==> src/rtl/csd_shift_add_mult.sv <==
// Serial CSD multiplier: product = x_in * (csd_pos - csd_neg), one digit per clock.
// Fixed N-cycle scan so latency is independent of the coefficient's digit pattern.
module csd_shift_add_mult #(
    parameter int N  = 8,
    parameter int XW = 8,
    parameter int PW = XW + N + 1
) (
    input  logic                       clk,
    input  logic                       reset,
    input  logic                       start,
    input  logic [XW-1:0]              x_in,
    input  logic [N-1:0]               csd_pos,
    input  logic [N-1:0]               csd_neg,
    output logic                       busy,
    output logic                       done,
    output logic                       err,
    output logic [PW-1:0]              product,
    output logic [$clog2(N+1)-1:0]     nz_count
);

    localparam int CW = $clog2(N + 1);
    localparam int IW = (N > 1) ? $clog2(N) : 1;

    localparam logic [1:0] ST_IDLE = 2'd0;
    localparam logic [1:0] ST_SCAN = 2'd1;
    localparam logic [1:0] ST_DONE = 2'd2;
    localparam logic [1:0] ST_ERR  = 2'd3;

    localparam logic [IW-1:0] IDX_LAST = IW'(N - 1);
    localparam logic [IW-1:0] IDX_ONE  = IW'(1);
    localparam logic [CW-1:0] CNT_ONE  = CW'(1);

    // A digit cannot be both +1 and -1; any overlap makes the coefficient invalid.
    function automatic logic has_overlap(input logic [N-1:0] p, input logic [N-1:0] n);
        return |(p & n);
    endfunction

    logic [1:0]    state_q,   state_d;
    logic [PW-1:0] x_q,       x_d;
    logic [N-1:0]  pos_q,     pos_d;
    logic [N-1:0]  neg_q,     neg_d;
    logic [PW-1:0] acc_q,     acc_d;
    logic [IW-1:0] idx_q,     idx_d;
    logic [CW-1:0] cnt_q,     cnt_d;
    logic          busy_q,    busy_d;
    logic          done_q,    done_d;
    logic          err_q,     err_d;
    logic [PW-1:0] product_q, product_d;
    logic [CW-1:0] nz_q,      nz_d;
    logic [PW-1:0] term_s;

    // Next-state, datapath and registered-output computation.
    always_comb begin
        state_d   = state_q;
        x_d       = x_q;
        pos_d     = pos_q;
        neg_d     = neg_q;
        acc_d     = acc_q;
        idx_d     = idx_q;
        cnt_d     = cnt_q;
        done_d    = 1'b0;
        err_d     = 1'b0;
        product_d = product_q;
        nz_d      = nz_q;
        term_s    = x_q << idx_q;

        case (state_q)
            ST_IDLE: begin
                if (start) begin
                    x_d   = {{(PW-XW){x_in[XW-1]}}, x_in};
                    pos_d = csd_pos;
                    neg_d = csd_neg;
                    acc_d = {PW{1'b0}};
                    idx_d = {IW{1'b0}};
                    cnt_d = {CW{1'b0}};
                    if (has_overlap(csd_pos, csd_neg)) begin
                        state_d   = ST_ERR;
                        done_d    = 1'b1;
                        err_d     = 1'b1;
                        product_d = {PW{1'b0}};
                        nz_d      = {CW{1'b0}};
                    end else begin
                        state_d = ST_SCAN;
                    end
                end else begin
                    state_d = ST_IDLE;
                end
            end
            ST_SCAN: begin
                if (pos_q[idx_q]) begin
                    acc_d = acc_q + term_s;
                    cnt_d = cnt_q + CNT_ONE;
                end else if (neg_q[idx_q]) begin
                    acc_d = acc_q - term_s;
                    cnt_d = cnt_q + CNT_ONE;
                end else begin
                    acc_d = acc_q;
                    cnt_d = cnt_q;
                end
                // Result and count are published together with the done pulse.
                if (idx_q == IDX_LAST) begin
                    state_d   = ST_DONE;
                    done_d    = 1'b1;
                    product_d = acc_d;
                    nz_d      = cnt_d;
                end else begin
                    idx_d = idx_q + IDX_ONE;
                end
            end
            ST_DONE: state_d = ST_IDLE;
            ST_ERR:  state_d = ST_IDLE;
            default: state_d = ST_IDLE;
        endcase

        busy_d = (state_d != ST_IDLE);
    end

    // State and output registers; reset aborts any operation without a done pulse.
    always_ff @(posedge clk or negedge reset) begin
        if (!reset) begin
            state_q   <= ST_IDLE;
            x_q       <= {PW{1'b0}};
            pos_q     <= {N{1'b0}};
            neg_q     <= {N{1'b0}};
            acc_q     <= {PW{1'b0}};
            idx_q     <= {IW{1'b0}};
            cnt_q     <= {CW{1'b0}};
            busy_q    <= 1'b0;
            done_q    <= 1'b0;
            err_q     <= 1'b0;
            product_q <= {PW{1'b0}};
            nz_q      <= {CW{1'b0}};
        end else begin
            state_q   <= state_d;
            x_q       <= x_d;
            pos_q     <= pos_d;
            neg_q     <= neg_d;
            acc_q     <= acc_d;
            idx_q     <= idx_d;
            cnt_q     <= cnt_d;
            busy_q    <= busy_d;
            done_q    <= done_d;
            err_q     <= err_d;
            product_q <= product_d;
            nz_q      <= nz_d;
        end
    end

    assign busy     = busy_q;
    assign done     = done_q;
    assign err      = err_q;
    assign product  = product_q;
    assign nz_count = nz_q;

endmodule
==> config.mk <==
export PLATFORM = ihp-sg13g2
export DESIGN_NAME = csd_shift_add_mult
export DESIGN_NICKNAME = d
export VERILOG_FILES = /design/src/rtl/csd_shift_add_mult.sv
export SDC_FILE = /design/constraint.sdc
export NUM_CORES = 1
export LEC_CHECK = 0
export ABC_AREA = 1
export BUFFER_PORTS_ARGS = -buffer_cell sg13g2_buf_2
export CAP_MARGIN = 20
export CELL_PAD_IN_SITES_DETAIL_PLACEMENT = 1
export CELL_PAD_IN_SITES_GLOBAL_PLACEMENT = 2
export CORE_MARGIN = 20
export CORE_UTILIZATION = 38
export CTS_BUF_LIST = sg13g2_buf_16
export DETAILED_ROUTE_END_ITERATION = 10
export GPL_ROUTABILITY_DRIVEN = 1
export GPL_TIMING_DRIVEN = 0
export MAX_ROUTING_LAYER = Metal4
export PLACE_DENSITY_LB_ADDON = 0.3
export SLEW_MARGIN = 30
export SYNTH_ARGS = -nofsm -noshare
export SYNTH_HDL_FRONTEND = slang
export SYNTH_SLANG_ARGS = --single-unit
==> constraint.sdc <==
create_clock -name clk -period 2.8 [get_ports clk]
set_input_delay 0.56 -clock clk [delete_from_list [all_inputs] [get_ports clk]]
set_output_delay 0.56 -clock clk [all_outputs]
set_load 0.005 [all_outputs]
==> ihp-sg13g2_excerpts/config.mk <==
# From ihp-sg13g2/config.mk (excerpt)
# The design's config.mk overrides what is set with ?=.
export DONT_USE_CELLS += \
sg13g2_lgcp_1 \
sg13g2_sighold \
sg13g2_slgcp_1 \
sg13g2_dfrbp_2
export IO_PLACER_V ?= Metal2
export IO_PLACER_H ?= Metal3
export MIN_ROUTING_LAYER    ?= Metal2
export MAX_ROUTING_LAYER    ?= Metal5
==> ihp-sg13g2_excerpts/tech.lef <==
# From ihp-sg13g2/lef/sg13g2_tech.lef (excerpt)
LAYER Metal2
  TYPE ROUTING ;
  DIRECTION VERTICAL ;
  PITCH 0.48 ;
  WIDTH 0.20 ;
END Metal2
LAYER Metal3
  TYPE ROUTING ;
  DIRECTION HORIZONTAL ;
  PITCH 0.42 ;
  WIDTH 0.20 ;
END Metal3
LAYER Metal4
  TYPE ROUTING ;
  DIRECTION VERTICAL ;
  PITCH 0.48 ;
  WIDTH 0.20 ;
END Metal4
LAYER Metal5
  TYPE ROUTING ;
  DIRECTION HORIZONTAL ;
  PITCH 0.42 ;
  WIDTH 0.20 ;
END Metal5
# From ihp-sg13g2/lef/sg13g2_stdcell.lef (excerpt)
SITE CoreSite
  CLASS CORE ;
  SIZE 0.48 BY 3.78 ;
END CoreSite
==> ihp-sg13g2_excerpts/setRC.tcl <==
# From ihp-sg13g2/setRC.tcl (excerpt)
# Resistance in kohm and capacitance in pF, per um of wire. Final timing uses extracted values instead.
set_layer_rc -layer Metal2 -resistance 2.53519E-03 -capacitance 1.69121E-04
set_layer_rc -layer Metal3 -resistance 1.54329E-03 -capacitance 1.82832E-04
set_layer_rc -layer Metal4 -resistance 6.31424E-04 -capacitance 1.66454E-04
set_layer_rc -layer Metal5 -resistance 6.84051E-04 -capacitance 8.57431E-05
set_wire_rc -signal -resistance 2.07259E-03 -capacitance 1.73072E-04
set_wire_rc -clock -resistance 2.48603E-03 -capacitance 1.44812E-04
==> ihp-sg13g2_excerpts/cells.lib <==
/* Excerpt of the cell library that the flow read, with its values unchanged. It holds, for a
   selection of cell families, the type with the most instances after synthesis (run 1). Some cells
   of the worst setup path after layout (run 1) are included. Some of that path's arcs have their
   delay table, in full. Of an arc's conditions, only those that set its delay on the path are kept.
   Other cells, attributes and tables are omitted. */
/* ihp-sg13g2/lib/sg13g2_stdcell_typ_1p20V_25C.lib */
library (sg13g2_stdcell_typ_1p20V_25C) {
  delay_model : table_lookup;
  capacitive_load_unit (1,pf);
  leakage_power_unit : "1pW";
  time_unit : "1ns";
  voltage_unit : "1V";
  nom_temperature : 25;
  nom_voltage : 1.2;
  operating_conditions (sg13g2_stdcell_typ_1p20V_25C) {
    process : 1;
    temperature : 25;
    voltage : 1.2;
  }
  lu_table_template (TIMING_DELAY_7x7ds1) {
    variable_1 : input_net_transition;
    variable_2 : total_output_net_capacitance;
  }
  cell (sg13g2_buf_8) {
    area : 23.5872;
    pin (X) {
      direction : "output";
      function : "A";
      max_capacitance : 2.4;
      timing () {
        related_pin : "A";
        timing_sense : positive_unate;
        timing_type : combinational;
        cell_fall (TIMING_DELAY_7x7ds1) {
          index_1 ("0.0186, 0.0966, 0.174, 0.3294, 0.6408, 1.263, 2.5074");
          index_2 ("0.001, 0.1872, 0.312, 0.5184, 0.864, 1.44, 2.4");
          values ( \
            "0.0630408, 0.128584, 0.164302, 0.222447, 0.319423, 0.480942, 0.749679", \
            "0.100198, 0.166951, 0.202729, 0.260967, 0.357986, 0.519298, 0.787991", \
            "0.124937, 0.193854, 0.229647, 0.287936, 0.384826, 0.546217, 0.814808", \
            "0.160674, 0.234479, 0.270332, 0.328381, 0.425315, 0.58644, 0.855168", \
            "0.209615, 0.292884, 0.329405, 0.386781, 0.483137, 0.643491, 0.912004", \
            "0.270826, 0.368124, 0.405768, 0.465241, 0.5607, 0.720198, 0.98756", \
            "0.347584, 0.465706, 0.509064, 0.569767, 0.666411, 0.82741, 1.09411" \
          );
        }
      }
    }
    pin (A) {
      direction : "input";
      capacitance : 0.00856578;
      rise_capacitance : 0.00870885;
      fall_capacitance : 0.00842272;
    }
  }
  cell (sg13g2_dfrbpq_1) {
    area : 48.9888;
    cell_leakage_power : 510.516;
    pin (Q) {
      direction : "output";
      function : "IQ";
      max_capacitance : 0.3;
    }
    pin (CLK) {
      direction : "input";
      capacitance : 0.00276968;
      rise_capacitance : 0.00296935;
      fall_capacitance : 0.00253673;
    }
    pin (D) {
      direction : "input";
      capacitance : 0.00141962;
      rise_capacitance : 0.00140953;
      fall_capacitance : 0.00142972;
    }
    pin (RESET_B) {
      direction : "input";
      capacitance : 0.00508666;
      rise_capacitance : 0.00509659;
      fall_capacitance : 0.00507838;
    }
    ff (IQ,IQN) {
      clear : "RESET_B'";
      clocked_on : "CLK";
      next_state : "D";
    }
  }
  cell (sg13g2_inv_1) {
    area : 5.4432;
    cell_leakage_power : 63.0032;
    pin (Y) {
      direction : "output";
      function : "!(A)";
      max_capacitance : 0.3;
    }
    pin (A) {
      direction : "input";
      capacitance : 0.00286745;
      rise_capacitance : 0.0029192;
      fall_capacitance : 0.00281571;
    }
  }
  cell (sg13g2_nand2_1) {
    area : 7.2576;
    cell_leakage_power : 81.2456;
    pin (Y) {
      direction : "output";
      function : "!(A*B)";
      max_capacitance : 0.3;
      timing () {
        related_pin : "B";
        timing_sense : negative_unate;
        timing_type : combinational;
        cell_fall (TIMING_DELAY_7x7ds1) {
          index_1 ("0.0186, 0.0966, 0.174, 0.3294, 0.6408, 1.263, 2.5074");
          index_2 ("0.001, 0.0234, 0.039, 0.0648, 0.108, 0.18, 0.3");
          values ( \
            "0.0350609, 0.128175, 0.191859, 0.297118, 0.473446, 0.766725, 1.25585", \
            "0.0596944, 0.16506, 0.229528, 0.335047, 0.5114, 0.805367, 1.2942", \
            "0.0739712, 0.196359, 0.264002, 0.370969, 0.547623, 0.84148, 1.33094", \
            "0.0923331, 0.247586, 0.323694, 0.43819, 0.618674, 0.913244, 1.40263", \
            "0.116725, 0.327295, 0.421046, 0.55329, 0.750662, 1.05624, 1.54838", \
            "0.151386, 0.445147, 0.56843, 0.735453, 0.970356, 1.31214, 1.83084", \
            "0.202186, 0.606791, 0.781096, 1.00635, 1.30755, 1.72415, 2.31785" \
          );
        }
      }
    }
    pin (A) {
      direction : "input";
      capacitance : 0.00288593;
      rise_capacitance : 0.00292764;
      fall_capacitance : 0.00284422;
    }
    pin (B) {
      direction : "input";
      capacitance : 0.00297812;
      rise_capacitance : 0.00309603;
      fall_capacitance : 0.0028602;
    }
  }
  cell (sg13g2_o21ai_1) {
    area : 9.072;
    cell_leakage_power : 126.64;
    pin (Y) {
      direction : "output";
      function : "!((A1+A2)*B1)";
      max_capacitance : 0.3;
      timing () {
        related_pin : "B1";
        timing_sense : negative_unate;
        timing_type : combinational;
        when : "(!A1 * A2)";
        cell_rise (TIMING_DELAY_7x7ds1) {
          index_1 ("0.0186, 0.0966, 0.174, 0.3294, 0.6408, 1.263, 2.5074");
          index_2 ("0.001, 0.0234, 0.039, 0.0648, 0.108, 0.18, 0.3");
          values ( \
            "0.0262113, 0.103863, 0.156151, 0.242507, 0.386914, 0.627693, 1.0289", \
            "0.049992, 0.147256, 0.200681, 0.287231, 0.43188, 0.672791, 1.0747", \
            "0.0625123, 0.18345, 0.241251, 0.329751, 0.474512, 0.715363, 1.11694", \
            "0.0802571, 0.241576, 0.311932, 0.411152, 0.56194, 0.803997, 1.20556", \
            "0.103777, 0.328262, 0.421662, 0.547293, 0.722422, 0.979961, 1.38616", \
            "0.13537, 0.446501, 0.576663, 0.744918, 0.972709, 1.28196, 1.72688", \
            "0.176977, 0.604649, 0.788552, 1.02673, 1.33513, 1.7471, 2.29607" \
          );
        }
      }
    }
    pin (A1) {
      direction : "input";
      capacitance : 0.00337155;
      rise_capacitance : 0.00346418;
      fall_capacitance : 0.00327892;
    }
    pin (A2) {
      direction : "input";
      capacitance : 0.0033406;
      rise_capacitance : 0.00352754;
      fall_capacitance : 0.00315366;
    }
    pin (B1) {
      direction : "input";
      capacitance : 0.00320963;
      rise_capacitance : 0.00329962;
      fall_capacitance : 0.00311964;
    }
  }
}
* After elaboration in Yosys (flattened, before gate mapping)
Cells that the tools add are included.
Widths: inputs -> output; s select.
** Word-level totals
- Logic and storage cells :: 68
- Bits in registers :: 74
- Input port bits :: 27
- Output and inout bits :: 24
** Cells by class
- Bitwise logic cells :: 1
- Shift operators :: 1
- Equal/unequal tests :: 8
- Add/subtract/negate cells :: 4
- Reductions and logical operators :: 9
- Multiplexer cells :: 32
- Order comparisons :: 1
** Operator list (count)
- $mux 17 :: 6
- $pmux 17 s2 :: 2
- $mux 4 :: 6
- $add 17x17->17 :: 1
- $shl 17x3->17 :: 1
- $sub 17x17->17 :: 1
- $pmux 4 s2 :: 2
- $and 8x8->8 :: 1
- $ne 2x2->1 const B :: 4
- $reduce_or 8->1 :: 1
- $bmux 1 s3 :: 2
- $mux 1 :: 6
- $mux 2 :: 3
- $mux 3 :: 2
- $pmux 2 s3 :: 1
- $pmux 3 s2 :: 1
- $add 4x1->4 const B :: 1
- $eq 2x2->1 const B :: 2
- $lt 3x4->1 const B :: 1
- $reduce_and 2->1 :: 2
- $reduce_and 4->1 :: 1
- $reduce_bool 2->1 :: 2
- $add 3x1->3 const B :: 1
- $eq 3x3->1 const B :: 1
- 5 further kinds :: 5

* Longest topological paths before layout
Gate-level depths: netlist (run 1).
- Word-level depth :: 6
- Depth in mapped cells :: 35
- Gate-level depth less buffers :: 34

* Worst setup path after synthesis (run 1)
Ideal clock, no wire load.
- Path type :: flip-flop to flip-flop
- Start point :: register idx_q[0]
- End point :: register product_q[16], in the netlist product[16]
- Period minus slack after synthesis :: 2.351 ns
- Arrival time :: 2.231 ns
- Data required time :: 2.681 ns
- Setup time :: 0.119 ns
- Slack :: 0.449 ns
- Path buffers :: 1
- Cell stages (with the launch flop) :: 31
- Cells stage by stage :: dfrbpq_1 -> buf_16 -> inv_8 -> nand2_1 -> nand2_2 -> nand3_1 -> xnor2_1 -> nor2_2 -> o21ai_1 -> nand2_1 -> nand2_2 -> o21ai_1 -> nand2_2 -> o21ai_1 -> a21oi_2 -> nand2_2 -> nand4_1 -> nand2_2 -> nand2_1 -> nand2_2 -> nand2_1 -> o21ai_1 -> nand2_2 -> nand2_2 -> nand3_1 -> a21oi_1 -> nor2_1 -> nor2b_1 -> nand2_2 -> nand3_1 -> nand2_1
** On the way
- Cells in the longest elaborated chain, start to end :: 6
- Elaborated cells on any way between the ends :: 14
- Classes of those cells :: 2 x add/sub; 2 x eq/ne; 1 x shift; 8 x mux; 1 x reduce/logical
** Ends and longest elaborated chain
- start: declaration :: RTL line 43 : logic [IW-1:0] idx_q, idx_d;
- start signal: assignment :: RTL line 126 : idx_q <= {IW{1'b0}};
- start signal: assignment :: RTL line 139 : idx_q <= idx_d;
- $shl 17x3->17 / $bmux 1 s3 (equally long branches) :: RTL line 65, 93
- $sub 17x17->17 / $mux 1 (equally long branches) :: RTL line 94, 93
- $mux 17 :: RTL line 93 : end else if (neg_q[idx_q]) begin
- $mux 17 :: RTL line 90 : if (pos_q[idx_q]) begin
- $mux 17 :: RTL line 101 : if (idx_q == IDX_LAST) begin
- $pmux 17 s2 :: RTL line 67 : case (state_q)
- end signal: assignment :: RTL line 131 : product_q <= {PW{1'b0}};
- end signal: assignment :: RTL line 144 : product_q <= product_d;
- end: declaration :: RTL line 48 : logic [PW-1:0] product_q, product_d;
Several ways; a longest one is shown, not always the timed one. The select of a mux whose other input is x is not followed.
A chain may end at the register's enable or synchronous reset.

* Worst setup path after layout (run 1)
- Start point :: register idx_q[0]
- End point :: register product_q[8], in the netlist product[8]
Same word-level chain as after synthesis.

* Cells and area after synthesis (run 1), for the excerpt's cell types
** Cells by type
- nand2_1 :: count 108, total area 783.8 sq um
- o21ai_1 :: count 77, total area 698.5 sq um
- dfrbpq_1 :: count 73, total area 3576.2 sq um
- inv_1 :: count 63, total area 342.9 sq um
- buf_8 :: count 1, total area 23.6 sq um
- other types (26) :: count 283, total area 2826.6 sq um
- total :: count 605, total area 8251.7 sq um

* Worst setup path after layout (run 1), arc by arc
With extracted wires. A load is pins plus wire; the timer also models wire resistance, so a delay can differ from the table's value at that load.
** Start of the path
- Path type :: flip-flop to flip-flop
- Launch clock arrival :: 0.2117 ns
** Arc by arc
- dfrbpq_2 :: arc CLK to Q, edges rise to fall, wire delay to the input 0.0000 ns, input slew 0.0252 ns, output load 0.0298 pF, cell delay 0.2087 ns, output arrival 0.4204 ns
- buf_16 :: arc A to X, edges fall to fall, wire delay to the input 0.0006 ns, input slew 0.0582 ns, output load 0.0638 pF, cell delay 0.0929 ns, output arrival 0.5139 ns
- buf_8 :: arc A to X, edges fall to fall, wire delay to the input 0.0008 ns, input slew 0.0283 ns, output load 0.0239 pF, cell delay 0.0757 ns, output arrival 0.5904 ns
- buf_8 :: arc A to X, edges fall to fall, wire delay to the input 0.0001 ns, input slew 0.0244 ns, output load 0.0463 pF, cell delay 0.0813 ns, output arrival 0.6718 ns
- o21ai_1 :: arc A1 to Y, edges fall to rise, wire delay to the input 0.0007 ns, input slew 0.0319 ns, output load 0.0095 pF, cell delay 0.1312 ns, output arrival 0.8036 ns
- nand2_1 :: arc B to Y, edges rise to fall, wire delay to the input 0.0001 ns, input slew 0.1275 ns, output load 0.0059 pF, cell delay 0.0898 ns, output arrival 0.8936 ns
- o21ai_1 :: arc B1 to Y, edges fall to rise, wire delay to the input 0.0001 ns, input slew 0.0553 ns, output load 0.0111 pF, cell delay 0.0764 ns, output arrival 0.9701 ns
- a21oi_2 :: arc A1 to Y, edges rise to fall, wire delay to the input 0.0002 ns, input slew 0.1442 ns, output load 0.0180 pF, cell delay 0.1200 ns, output arrival 1.0902 ns
- buf_2 :: arc A to X, edges fall to fall, wire delay to the input 0.0004 ns, input slew 0.0866 ns, output load 0.0154 pF, cell delay 0.1123 ns, output arrival 1.2030 ns
- nand2_2 :: arc A to Y, edges fall to rise, wire delay to the input 0.0003 ns, input slew 0.0373 ns, output load 0.0140 pF, cell delay 0.0453 ns, output arrival 1.2485 ns
- nand3_1 :: arc A to Y, edges rise to fall, wire delay to the input 0.0001 ns, input slew 0.0480 ns, output load 0.0091 pF, cell delay 0.1042 ns, output arrival 1.3528 ns
- nand3_1 :: arc C to Y, edges fall to rise, wire delay to the input 0.0001 ns, input slew 0.0983 ns, output load 0.0156 pF, cell delay 0.1130 ns, output arrival 1.4660 ns
- (+8 left out)
- buf_1 :: arc A to X, edges rise to rise, wire delay to the input 0.0001 ns, input slew 0.0327 ns, output load 0.0049 pF, cell delay 0.0673 ns, output arrival 2.0940 ns
- buf_1 :: arc A to X, edges rise to rise, wire delay to the input 0.0000 ns, input slew 0.0299 ns, output load 0.0032 pF, cell delay 0.0610 ns, output arrival 2.1551 ns
- buf_1 :: arc A to X, edges rise to rise, wire delay to the input 0.0000 ns, input slew 0.0235 ns, output load 0.0074 pF, cell delay 0.0706 ns, output arrival 2.2256 ns
- buf_1 :: arc A to X, edges rise to rise, wire delay to the input 0.0001 ns, input slew 0.0391 ns, output load 0.0083 pF, cell delay 0.0798 ns, output arrival 2.3056 ns
- buf_1 :: arc A to X, edges rise to rise, wire delay to the input 0.0001 ns, input slew 0.0429 ns, output load 0.0056 pF, cell delay 0.0737 ns, output arrival 2.3794 ns
- buf_1 :: arc A to X, edges rise to rise, wire delay to the input 0.0001 ns, input slew 0.0328 ns, output load 0.0030 pF, cell delay 0.0615 ns, output arrival 2.4410 ns
- buf_1 :: arc A to X, edges rise to rise, wire delay to the input 0.0000 ns, input slew 0.0226 ns, output load 0.0110 pF, cell delay 0.0806 ns, output arrival 2.5216 ns
- nand3_1 :: arc A to Y, edges rise to fall, wire delay to the input 0.0001 ns, input slew 0.0530 ns, output load 0.0050 pF, cell delay 0.0807 ns, output arrival 2.6024 ns
- nand3_1 :: arc B to Y, edges fall to rise, wire delay to the input 0.0000 ns, input slew 0.0724 ns, output load 0.0063 pF, cell delay 0.0662 ns, output arrival 2.6687 ns
- nand3_1 :: arc B to Y, edges rise to fall, wire delay to the input 0.0001 ns, input slew 0.0600 ns, output load 0.0038 pF, cell delay 0.0845 ns, output arrival 2.7533 ns
- nand2_1 :: arc A to Y, edges fall to rise, wire delay to the input 0.0000 ns, input slew 0.0657 ns, output load 0.0080 pF, cell delay 0.0594 ns, output arrival 2.8127 ns
- a21oi_1 :: arc A1 to Y, edges rise to fall, wire delay to the input 0.0001 ns, input slew 0.0491 ns, output load 0.0022 pF, cell delay 0.0561 ns, output arrival 2.8689 ns
** At the end point
- Arrival time :: 2.8689 ns
- Data required time :: 2.8910 ns
- Slack :: 0.0221 ns

==> results of run 1 <==
## layer usage
metal / track usage [%] / part of all wire [%] / vias up / routed length (um)
Metal1: - / - / 2422 / -
Metal2: 21.5 / 54 / 2244 / 12400
Metal3: 13.0 / 43 / 118 / 9710
Metal4: 0 / 3.3 / 0 / 760
Metal5: - / 0 / - / 0
## how the worst min path moves through the flow
stage / to / depth (start not counted) / slack [ns]
after global placement: product[3] / 2 / 0.28
after global routing: product[3] / 2 / 0.30
after CTS: nz_count[2] / 2 / 0.29
after detailed placement: product[2] / 2 / 0.29
after floorplan: nz_count[0] / 2 / 0.28
final: product[3] / 2 / 0.29
## cells in the final DEF (no fill, tap or decap)
cell      count
buf_2        59
xnor2_1      10
nand4_1       3
xor2_1        1
buf_16       18
inv_8         1
inv_4         1
nor2_2        8
nand2_1      99
dfrbpq_1     72
buf_1       120
a21o_1        5
nor2b_2       1
nor3_1        1
and2_1        2
dfrbpq_2      1
nand2b_1     13
a21oi_2       6
inv_1        69
o21ai_1      77
buf_4         3
nand2b_2      3
nor2_1       50
inv_2         3
nor2b_1       1
nand3b_1      5
buf_8         3
a21oi_1      43
nand3_1      54
a22oi_1       5
mux2_1       17
a221oi_1      1
nand2_2      37
## per-stage QoR
| step | util [%] | setup TNS [ns] | setup WS (ns) |
|---|---|---|---|
| after global placement | 41.3 | 0 | 0.0687 |
| final | 49.7 | 0 | 0.0221 |
| after floorplan | - | 0 | 0.449 |
| after detailed placement | 42.6 | -8.03 | -0.409 |
| after global routing | 49.7 | -0.832 | -0.171 |
| after CTS | 47.6 | 0 | 0.0000389 |
## worst min-delay path, delay by kind of cell, from the launching register on
family	cells	cell delay [ns]
DFF	1	0.17
and+or+nand+nor	1	0.04
AOI/OAI and AO/OA	1	0.04
## cell type report
| class | count | share of cell area, % |
|---|---|---|
| Clock inverter | 7 | 0.363 |
| Clock buffer | 17 | 7.35 |
| Sequential cell | 73 | 34.1 |
| Inverter | 67 | 3.70 |
| Buffer | 22 | 1.92 |
| Multi-Input combinational cell | 442 | 39.5 |
| Timing Repair Buffer | 164 | 13.0 |
## kinds of logic (layout without fill, tap and decap cells)
logic type | Yosys count | in the layout | share of synthesized area (%)
muxes | 17 | 17 | 3.74
DFF | 73 | 73 | 43.3
AOI/OAI and AO/OA | 137 | 137 | 15.6
and+or+nand+nor | 277 | 277 | 27.9
buffers and inverters | 90 | 277 | 7.50
xor gates and xnor gates | 11 | 11 | 1.93
## state kept, by name, summed over array words and instances (netlist names)
name / cells
done: 1
x_q: 8
pos_q: 8
idx_q: 3
nz_count: 4
cnt_q: 4
state_q: 1
err: 1
product: 17
neg_q: 8
busy: 1
acc_q: 17
## repair_timing
| item | 4_1_cts | 5_1_grt |
|---|---|---|
| resized for setup | 13 | 30 |
| endpoints found under the setup margin | 33 | 37 |
| pin swaps | 9 | 20 |
| endpoints found under the hold margin | 0 | 0 |
| setup buffers | 28 | 52 |
==> out/metrics.cfg, run 1 <==
[sta]
setup_violations = 0
hold_viol_final = 0
worst_hold_slack_ns = 0.288
slew_violations = 0
fmax_mhz = 360
drv_fanout = 1
slew_headroom_pct = 87.4
tightest_slew_ns = 0.317
clock_skew_ns = 0.00282
timing.final.crit_period_ns = 2.78
post-route-period-util_pct = 99.2
rsz0062_at_grt = true

[grt]
grt_pass1_vias = 4798
grt_start_max_net_pins = 17
grt_pass1_wl_um = 33400
grt_overflow = 0
antenna_found_initial = 0
grt_usage_pct = 11.6

[setup_path]
crit_family = buffers and inverters
worstSetupStartpointType = flip-flop
cp-startpoint = idx_q[0]
cp_num_buf_inv = 15
crit_path_end = product[8]
critical_path_class = reg -> reg
r2r_end = product[8]
critPathCaptureType = flip-flop
path_max_fanout = 8
crit_required_ns = 2.89
arrival_ns = 2.87
rr_startpoint = idx_q[0]
cpMaxStageDelayCell = dfrbpq_2
slowest_delay_ns = 0.21
cpMostUsedCell = buf_1
r2r_slack_ns = 0.02
cp_num_cells = 31
worst_r2r_path_depth = 31

[synthesis]
synth_top_area_share_pct = 43.3
syn_avg_cell_area_um2 = 13.6
synth_top_area_cell = dfrbpq_1
syn_nets = 632
synth_common_cells = nand2_1, o21ai_1, dfrbpq_1
ys_warn_count = 1
synth_area_um2 = 8250
ys_seq_elements = 73
ys.flop_type = dfrbpq_1
synth_cells = 605
seq_area_frac_synth_pct = 43.3
synthTopCellsByArea = dfrbpq_1, nand2_1, o21ai_1
synth.distinct_cells = 31
synthMostInstantiatedCell = nand2_1

[detailed_routing]
route.vias.total = 4784
first_pass_iters = 4
drt-total-wl_um = 22800
antenna_left = 0
wl_per_cell_um = 28.8
drc = 0
drt_iter0_drc = 220
avgViaCountPerCell = 6.04

[layout]
antenna_cells = 0
fillers = 1547
fin_area_um2 = 10500
final_cell_count_no_fill = 792
fin_nets = 814
drive_gt1_share_pct = 18.2
multi_input_area_um2 = 4140
layout.area.seq_um2 = 3580
synthToLayoutAreaGrowth_pct = 27.1

[floorplanning]
taps = 0
die_x_um = 187
die_h_um = 187
initial_core_util_pct = 39.1
fp.coreArea_um2 = 21100
rows = 38
die-area_um2 = 35100
pin_count = 51

[placed_design]
gp_congestion = 0.643
portBuffers = 50
hpwl_um = 16500
placed_cells = 693
placed_area_um2 = 8980

[clocking]
clock_path_buffers = 2
holdBufCountCts = 0
clock-sinks = 73
cts_tree = done
htreeDepth = 4
cts.reportedPaths.clkPinSlew_ns = 0.03
cts_buffers = 17
clock_latency_ns = 0.21
clockRootBuffer = buf_16

[worst_hold_path]
hp-start = product[3]
holdCritPathClass = reg -> reg

[run_status]
violations = fanout limit
outcome = finished with violations

[job]
max_cap_violations = 0

Power of run 1 is not shown: default switching activity piles up to over one toggle a cycle in this logic, so the estimate is an artifact.
==> run 2, diff against run 1 <==
- CORE_UTILIZATION: 38 -> 41
- MAX_ROUTING_LAYER: Metal4 -> not set
- clock period: 2.8 -> 3.57 ns (I/O delays scaled with it)
==> run 2 against run 1 <==
Net effect: the flow still finishes with violations (fanout limit); worst hold slack improved by 0.0025 ns; sequential share of layout area rose by 2.4 points; first-iteration DRC count fell by 6.8%; register-to-register slack improved by 0.31 ns; clock-buffer cell count did not move; maximum frequency fell by 14%; highest routed layer unchanged; core utilization rose by 1.1 points; final area fell by 6.6%.
==> out/metrics.cfg, run 2 (synthesized netlist as in run 1, its figures left out) <==
[clocking]
cts_tree = done
cts.reportedPaths.clkPinSlew_ns = 0.02  ; about the same
cts_buffers = 17  ; unchanged
clockRootBuffer = buf_16
clock-sinks = 73  ; unchanged
htreeDepth = 4  ; unchanged
clock_path_buffers = 2  ; unchanged
postCtsSetupBuffers = 0  ; -100%
clock_latency_ns = 0.21  ; about the same

[placed_design]
hpwl_um = 16200  ; -1.8%
gp_congestion = 0.516  ; -20%
portBuffers = 50  ; unchanged

[job]
max_cap_violations = 0  ; unchanged

[sta]
drv_fanout = 1  ; unchanged
slew_headroom_pct = 83.9  ; -3.5 points
post-route-period-util_pct = 90.6  ; -8.6 points
setup_tns_ns = 0  ; unchanged
timing.final.crit_period_ns = 3.23  ; +0.455 ns
setup_violations = 0  ; unchanged
tightest_slew_ns = 0.405  ; +0.0883 ns
hold_viol_final = 0  ; unchanged
slew_violations = 0  ; unchanged
rsz0062_at_grt = false
fmax_mhz = 309  ; -14%
clock_skew_ns = 0.00335  ; +0.000527 ns

[floorplanning]
die_h_um = 182  ; -2.9%
pin_count = 51  ; unchanged
rows = 36  ; -5.3%
initial_core_util_pct = 42.8  ; +3.7 points
die-area_um2 = 33100  ; -5.8%
die_x_um = 182  ; -2.9%
fp.coreArea_um2 = 19300  ; -8.7%
taps = 0  ; unchanged

[detailed_routing]
drc = 0  ; unchanged
drt-total-wl_um = 20500  ; -10%
first_pass_iters = 4  ; unchanged
antenna_left = 0  ; unchanged
drt_iter0_drc = 205  ; -6.8%
route.vias.total = 4357  ; -8.9%
avgViaCountPerCell = 6.08  ; +0.60%
wl_per_cell_um = 28.6  ; -0.67%

[setup_path]
worstPathCellList = inv_2 > buf_1 > buf_1 > buf_1 > buf_1 > buf_1 > a21oi_1 > o21ai_1 > a21oi_1 > nor2_1 > inv_2 > nor2_1 > buf_1 > buf_1 > buf_1 > buf_1 > a22oi_1 > a21o_1 > a21oi_1
cpMaxStageDelayCell = nor2_1
arrival_ns = 3.31  ; +0.44 ns
cpMostUsedCell = buf_1
slowest_delay_ns = 0.33  ; +0.12 ns
critPathCaptureType = flip-flop
crit_required_ns = 3.65  ; +0.76 ns
critical_path_class = reg -> reg
worstSetupStartpointType = flip-flop
path_max_fanout = 8  ; unchanged

[layout]
fillers = 1393  ; -10%
final_common_cell = nand2_1
antenna_cells = 0  ; unchanged
final_cell_mix = nand2_1, o21ai_1, dfrbpq_1
synthToLayoutAreaGrowth_pct = 18.7
drive_gt1_share_pct = 15.5  ; -2.7 points
fin_nets = 739  ; -9.2%

[grt]
grt_start_max_net_pins = 17  ; unchanged
grt_usage_pct = 8.56  ; -3.1 points
antenna_found_initial = 0  ; unchanged
grt_pass1_vias = 4687  ; -2.3%
grt_overflow = 0  ; unchanged
grt_pass1_wl_um = 32100  ; -3.9%

[run_status]
violations = fanout limit
outcome = finished with violations

[worst_hold_path]
holdCritPathClass = reg -> reg

[run 2: cell types whose count changed in the layout (fill, tap and decap cells not counted), moves of 5 or more]
| cell | previous run | this run |
|---|---|---|
| nand2_1 | 99 | 108 |
| buf_2 | 59 | 52 |
| nor2_2 | 8 | 3 |
| nand2_2 | 37 | 28 |
| buf_1 | 120 | 56 |
| nor2_1 | 50 | 55 |
[run 2: final timing paths]
check                            from     endpoint  slack [ns]  cells past startpoint
min reg2reg                product[2]   product[2]        0.29                      2
min in group asynchronous       reset    acc_q[13]        0.97                      2
max                          idx_q[2]  product[13]        0.34                     19
max in group asynchronous       reset  nz_count[2]        2.31                      3
max reg2reg                  idx_q[2]  product[13]        0.34                     19
min                        product[2]   product[2]        0.29                      2
[run 2: what timing repair did]
item / CTS / global route
setup endpoints to repair: 0 / 1
resized for setup: 0 / 1
hold buffers: 0 / 0
[run 2: metal layers]
metal,track usage [%],up-vias,routed length (um)
Metal5,0,-,0
Metal4,0.297,0,465
Metal3,13.8,53,9250
Metal2,20.9,2045,10800
Metal1,-,2259,-
[run 2: final cells by class]
type / instances / area (um2) / area share [%]
multi-input combinational: 442 / 4060 / 41.4
sequential: 73 / 3580 / 36.5
clock buffer: 17 / 771 / 7.87
timing repair buffer: 88 / 729 / 7.45
inverter: 67 / 388 / 3.97
buffer: 23 / 232 / 2.37
clock inverter: 7 / 38.1 / 0.389
[run 2: worst max-delay path, delay by kind of cell, from the launching register on]
kind / cells / cell delay (ns)
buffers and inverters: 11 / 1.90
AO/OA/AOI/OAI: 6 / 0.59
flip-flops: 1 / 0.18
AND/OR/NAND/NOR: 2 / 0.43
[run 2: through the flow]
stage	worst slack [ns]	hold slack, ns	instance area [um2]	util (%)	cells
2_1_floorplan	1.22	0.276	8250	-	605
3_3_place_gp	0.844	0.278	8710	45.2	655
3_5_place_dp	0.314	0.284	8980	46.6	693
4_1_cts	0.262	0.292	9790	50.8	717
5_1_grt	0.0681	0.306	9790	50.8	717
6_report	0.337	0.291	9790	50.8	717
Power of run 2 is left out for the same reason.
==> run 3, diff against run 2 <==
- BUFFER_PORTS_ARGS: -buffer_cell sg13g2_buf_2 -> not set
- CORE_UTILIZATION: 41 -> 43
- DONT_BUFFER_PORTS: not set -> 1
==> run 3 against run 2 <==
Net effect: largest cell class unchanged; critical path type unchanged; setup slack improved by 0.059 ns; clock skew decreased by 0.00058 ns; core utilization decreased by 0.27 points; non-clock buffer count decreased by 63; the run still ends with fanout limit unresolved; final cell count decreased by 8.8%.
==> out/metrics.cfg, run 3 (synthesized netlist as in run 1, its figures left out) <==
[sta]
hold_viol_final = 0  ; unchanged
rsz0062_at_grt = false
tightest_slew_ns = 0.360  ; -0.0452 ns
drv_fanout = 1  ; unchanged
post-route-period-util_pct = 88.9  ; -1.6 points
slew_violations = 0  ; unchanged
clock_skew_ns = 0.00277  ; -0.000582 ns
setup_tns_ns = 0  ; unchanged
fmax_mhz = 315  ; +1.8%
timing.final.crit_period_ns = 3.17  ; -0.0586 ns
setup_violations = 0  ; unchanged
slew_headroom_pct = 85.7  ; +1.8 points

[run_status]
outcome = finished with violations
violations = fanout limit

[setup_path]
crit_required_ns = 3.66  ; about the same
path_max_fanout = 8  ; unchanged
worstSetupStartpointType = flip-flop
arrival_ns = 3.26  ; -0.05 ns
critPathCaptureType = flip-flop
critical_path_class = reg -> reg

[floorplanning]
rows = 35  ; -2.8%
pin_count = 51  ; unchanged
die-area_um2 = 31900  ; -3.6%
die_x_um = 179  ; -1.8%
taps = 0  ; unchanged
fp.coreArea_um2 = 18300  ; -5.1%
initial_core_util_pct = 45.1  ; +2.3 points
die_h_um = 179  ; -1.8%

[clocking]
holdBufCountCts = 0  ; unchanged
clock_path_buffers = 2  ; unchanged
cts_tree = done
cts.reportedPaths.clkPinSlew_ns = 0.02  ; about the same
clock_latency_ns = 0.21  ; about the same
clock-sinks = 73  ; unchanged
cts_buffers = 17  ; unchanged
postCtsSetupBuffers = 0  ; unchanged
htreeDepth = 4  ; unchanged
clockRootBuffer = buf_16

[grt]
grt_usage_pct = 8.64  ; +0.084 points
grt_pass1_vias = 4418  ; -5.7%
use_metal4_pct = 0.286  ; -0.011 points
grt_overflow = 0  ; unchanged
groute.layer.metal3.usage_pct = 13.7  ; -0.17 points
use_metal2_pct = 21.5  ; +0.60 points
busiest_layer = Metal2
grt_start_max_net_pins = 74  ; +57
antenna_found_initial = 0  ; unchanged
grt_pass1_wl_um = 30500  ; -4.8%

[job]
max_cap_violations = 0  ; unchanged

[detailed_routing]
wl_metal2_um = 10400  ; -3.8%
wl_metal3_um = 8710  ; -5.9%
avgViaCountPerCell = 6.49  ; +6.8%
first_pass_iters = 4  ; unchanged
wl_metal4_um = 496  ; +6.7%
wl_per_cell_um = 30.0  ; +4.7%
route.vias.total = 4244  ; -2.6%
drc = 0  ; unchanged
antenna_left = 0  ; unchanged
drt_iter0_drc = 210  ; +2.4%
drt-total-wl_um = 19600  ; -4.5%

[worst_hold_path]
holdCritPathClass = reg -> reg

[layout]
fin_nets = 676  ; -8.5%
final_cell_mix = nand2_1, o21ai_1, dfrbpq_1
drive_gt1_share_pct = 9.33  ; -6.2 points
synthToLayoutAreaGrowth_pct = 12.0
final_common_cell = nand2_1
antenna_cells = 0  ; unchanged

[placed_design]
portBuffers = 0  ; -100%
gp_congestion = 0.524  ; +1.6%
hpwl_um = 15100  ; -6.7%

## run 3: changes by cell type in the layout (fill, tap and decap cells not counted)
cell / delta
inv_1: +1
buf_1: -14
buf_2: -49
inv_2: -1
## run 3: layer usage
metal,vias up,part of all wire [%]
Metal1,2142,-
Metal2,2004,53
Metal3,94,44
Metal4,4,2.5
Metal5,-,0.051
## run 3: final timing paths
path	startpoint	to	slack, ns	cells after the start
min	product[2]	product[2]	0.31	2
max reg2reg	idx_q[2]	product[9]	0.40	19
max	idx_q[2]	product[9]	0.40	19
min in group asynchronous	reset	busy	0.60	0
max in group asynchronous	reset	x_q[0]	2.92	0
min reg2reg	product[2]	product[2]	0.31	2
## run 3: cell type report
| cell class | instances | area, um2 |
|---|---|---|
| fill | 1303 | 9040 |
| multi-input combinational | 442 | 4060 |
| sequential | 73 | 3580 |
| clock buffer | 17 | 771 |
| inverter | 67 | 386 |
| buffer | 23 | 232 |
| timing repair buffer | 25 | 183 |
| clock inverter | 7 | 38.1 |
## run 3: worst max-delay path: stages (launching register included)
cell	delay (ns)
dfrbpq_1	0.18
inv_2	0.04
buf_1	0.14
buf_1	0.13
buf_1	0.19
buf_1	0.14
buf_1	0.17
a21oi_1	0.10
o21ai_1	0.05
a21oi_1	0.08
nor2_1	0.30
inv_1	0.28
nor2_1	0.09
buf_1	0.11
buf_1	0.24
buf_1	0.20
buf_1	0.26
a22oi_1	0.13
a21o_1	0.15
a21oi_1	0.06
## run 3: through the flow
stage	util, %	setup WS [ns]	cells	instance area, um2	hold slack, ns
final	50.5	0.395	654	9240	0.309
after global placement	45.1	0.816	605	8250	0.297
after global routing	50.5	0.0653	654	9240	0.322
after floorplan	-	1.22	605	8250	0.276
after CTS	50.5	0.341	654	9240	0.308
after detailed placement	46.1	0.365	630	8430	0.300
## run 3: timing repair
item,CTS,global route
gates resized for setup,0,1
endpoints found under the hold margin,0,0
endpoints found under the setup margin,0,1
Power of run 3 is left out for the same reason.
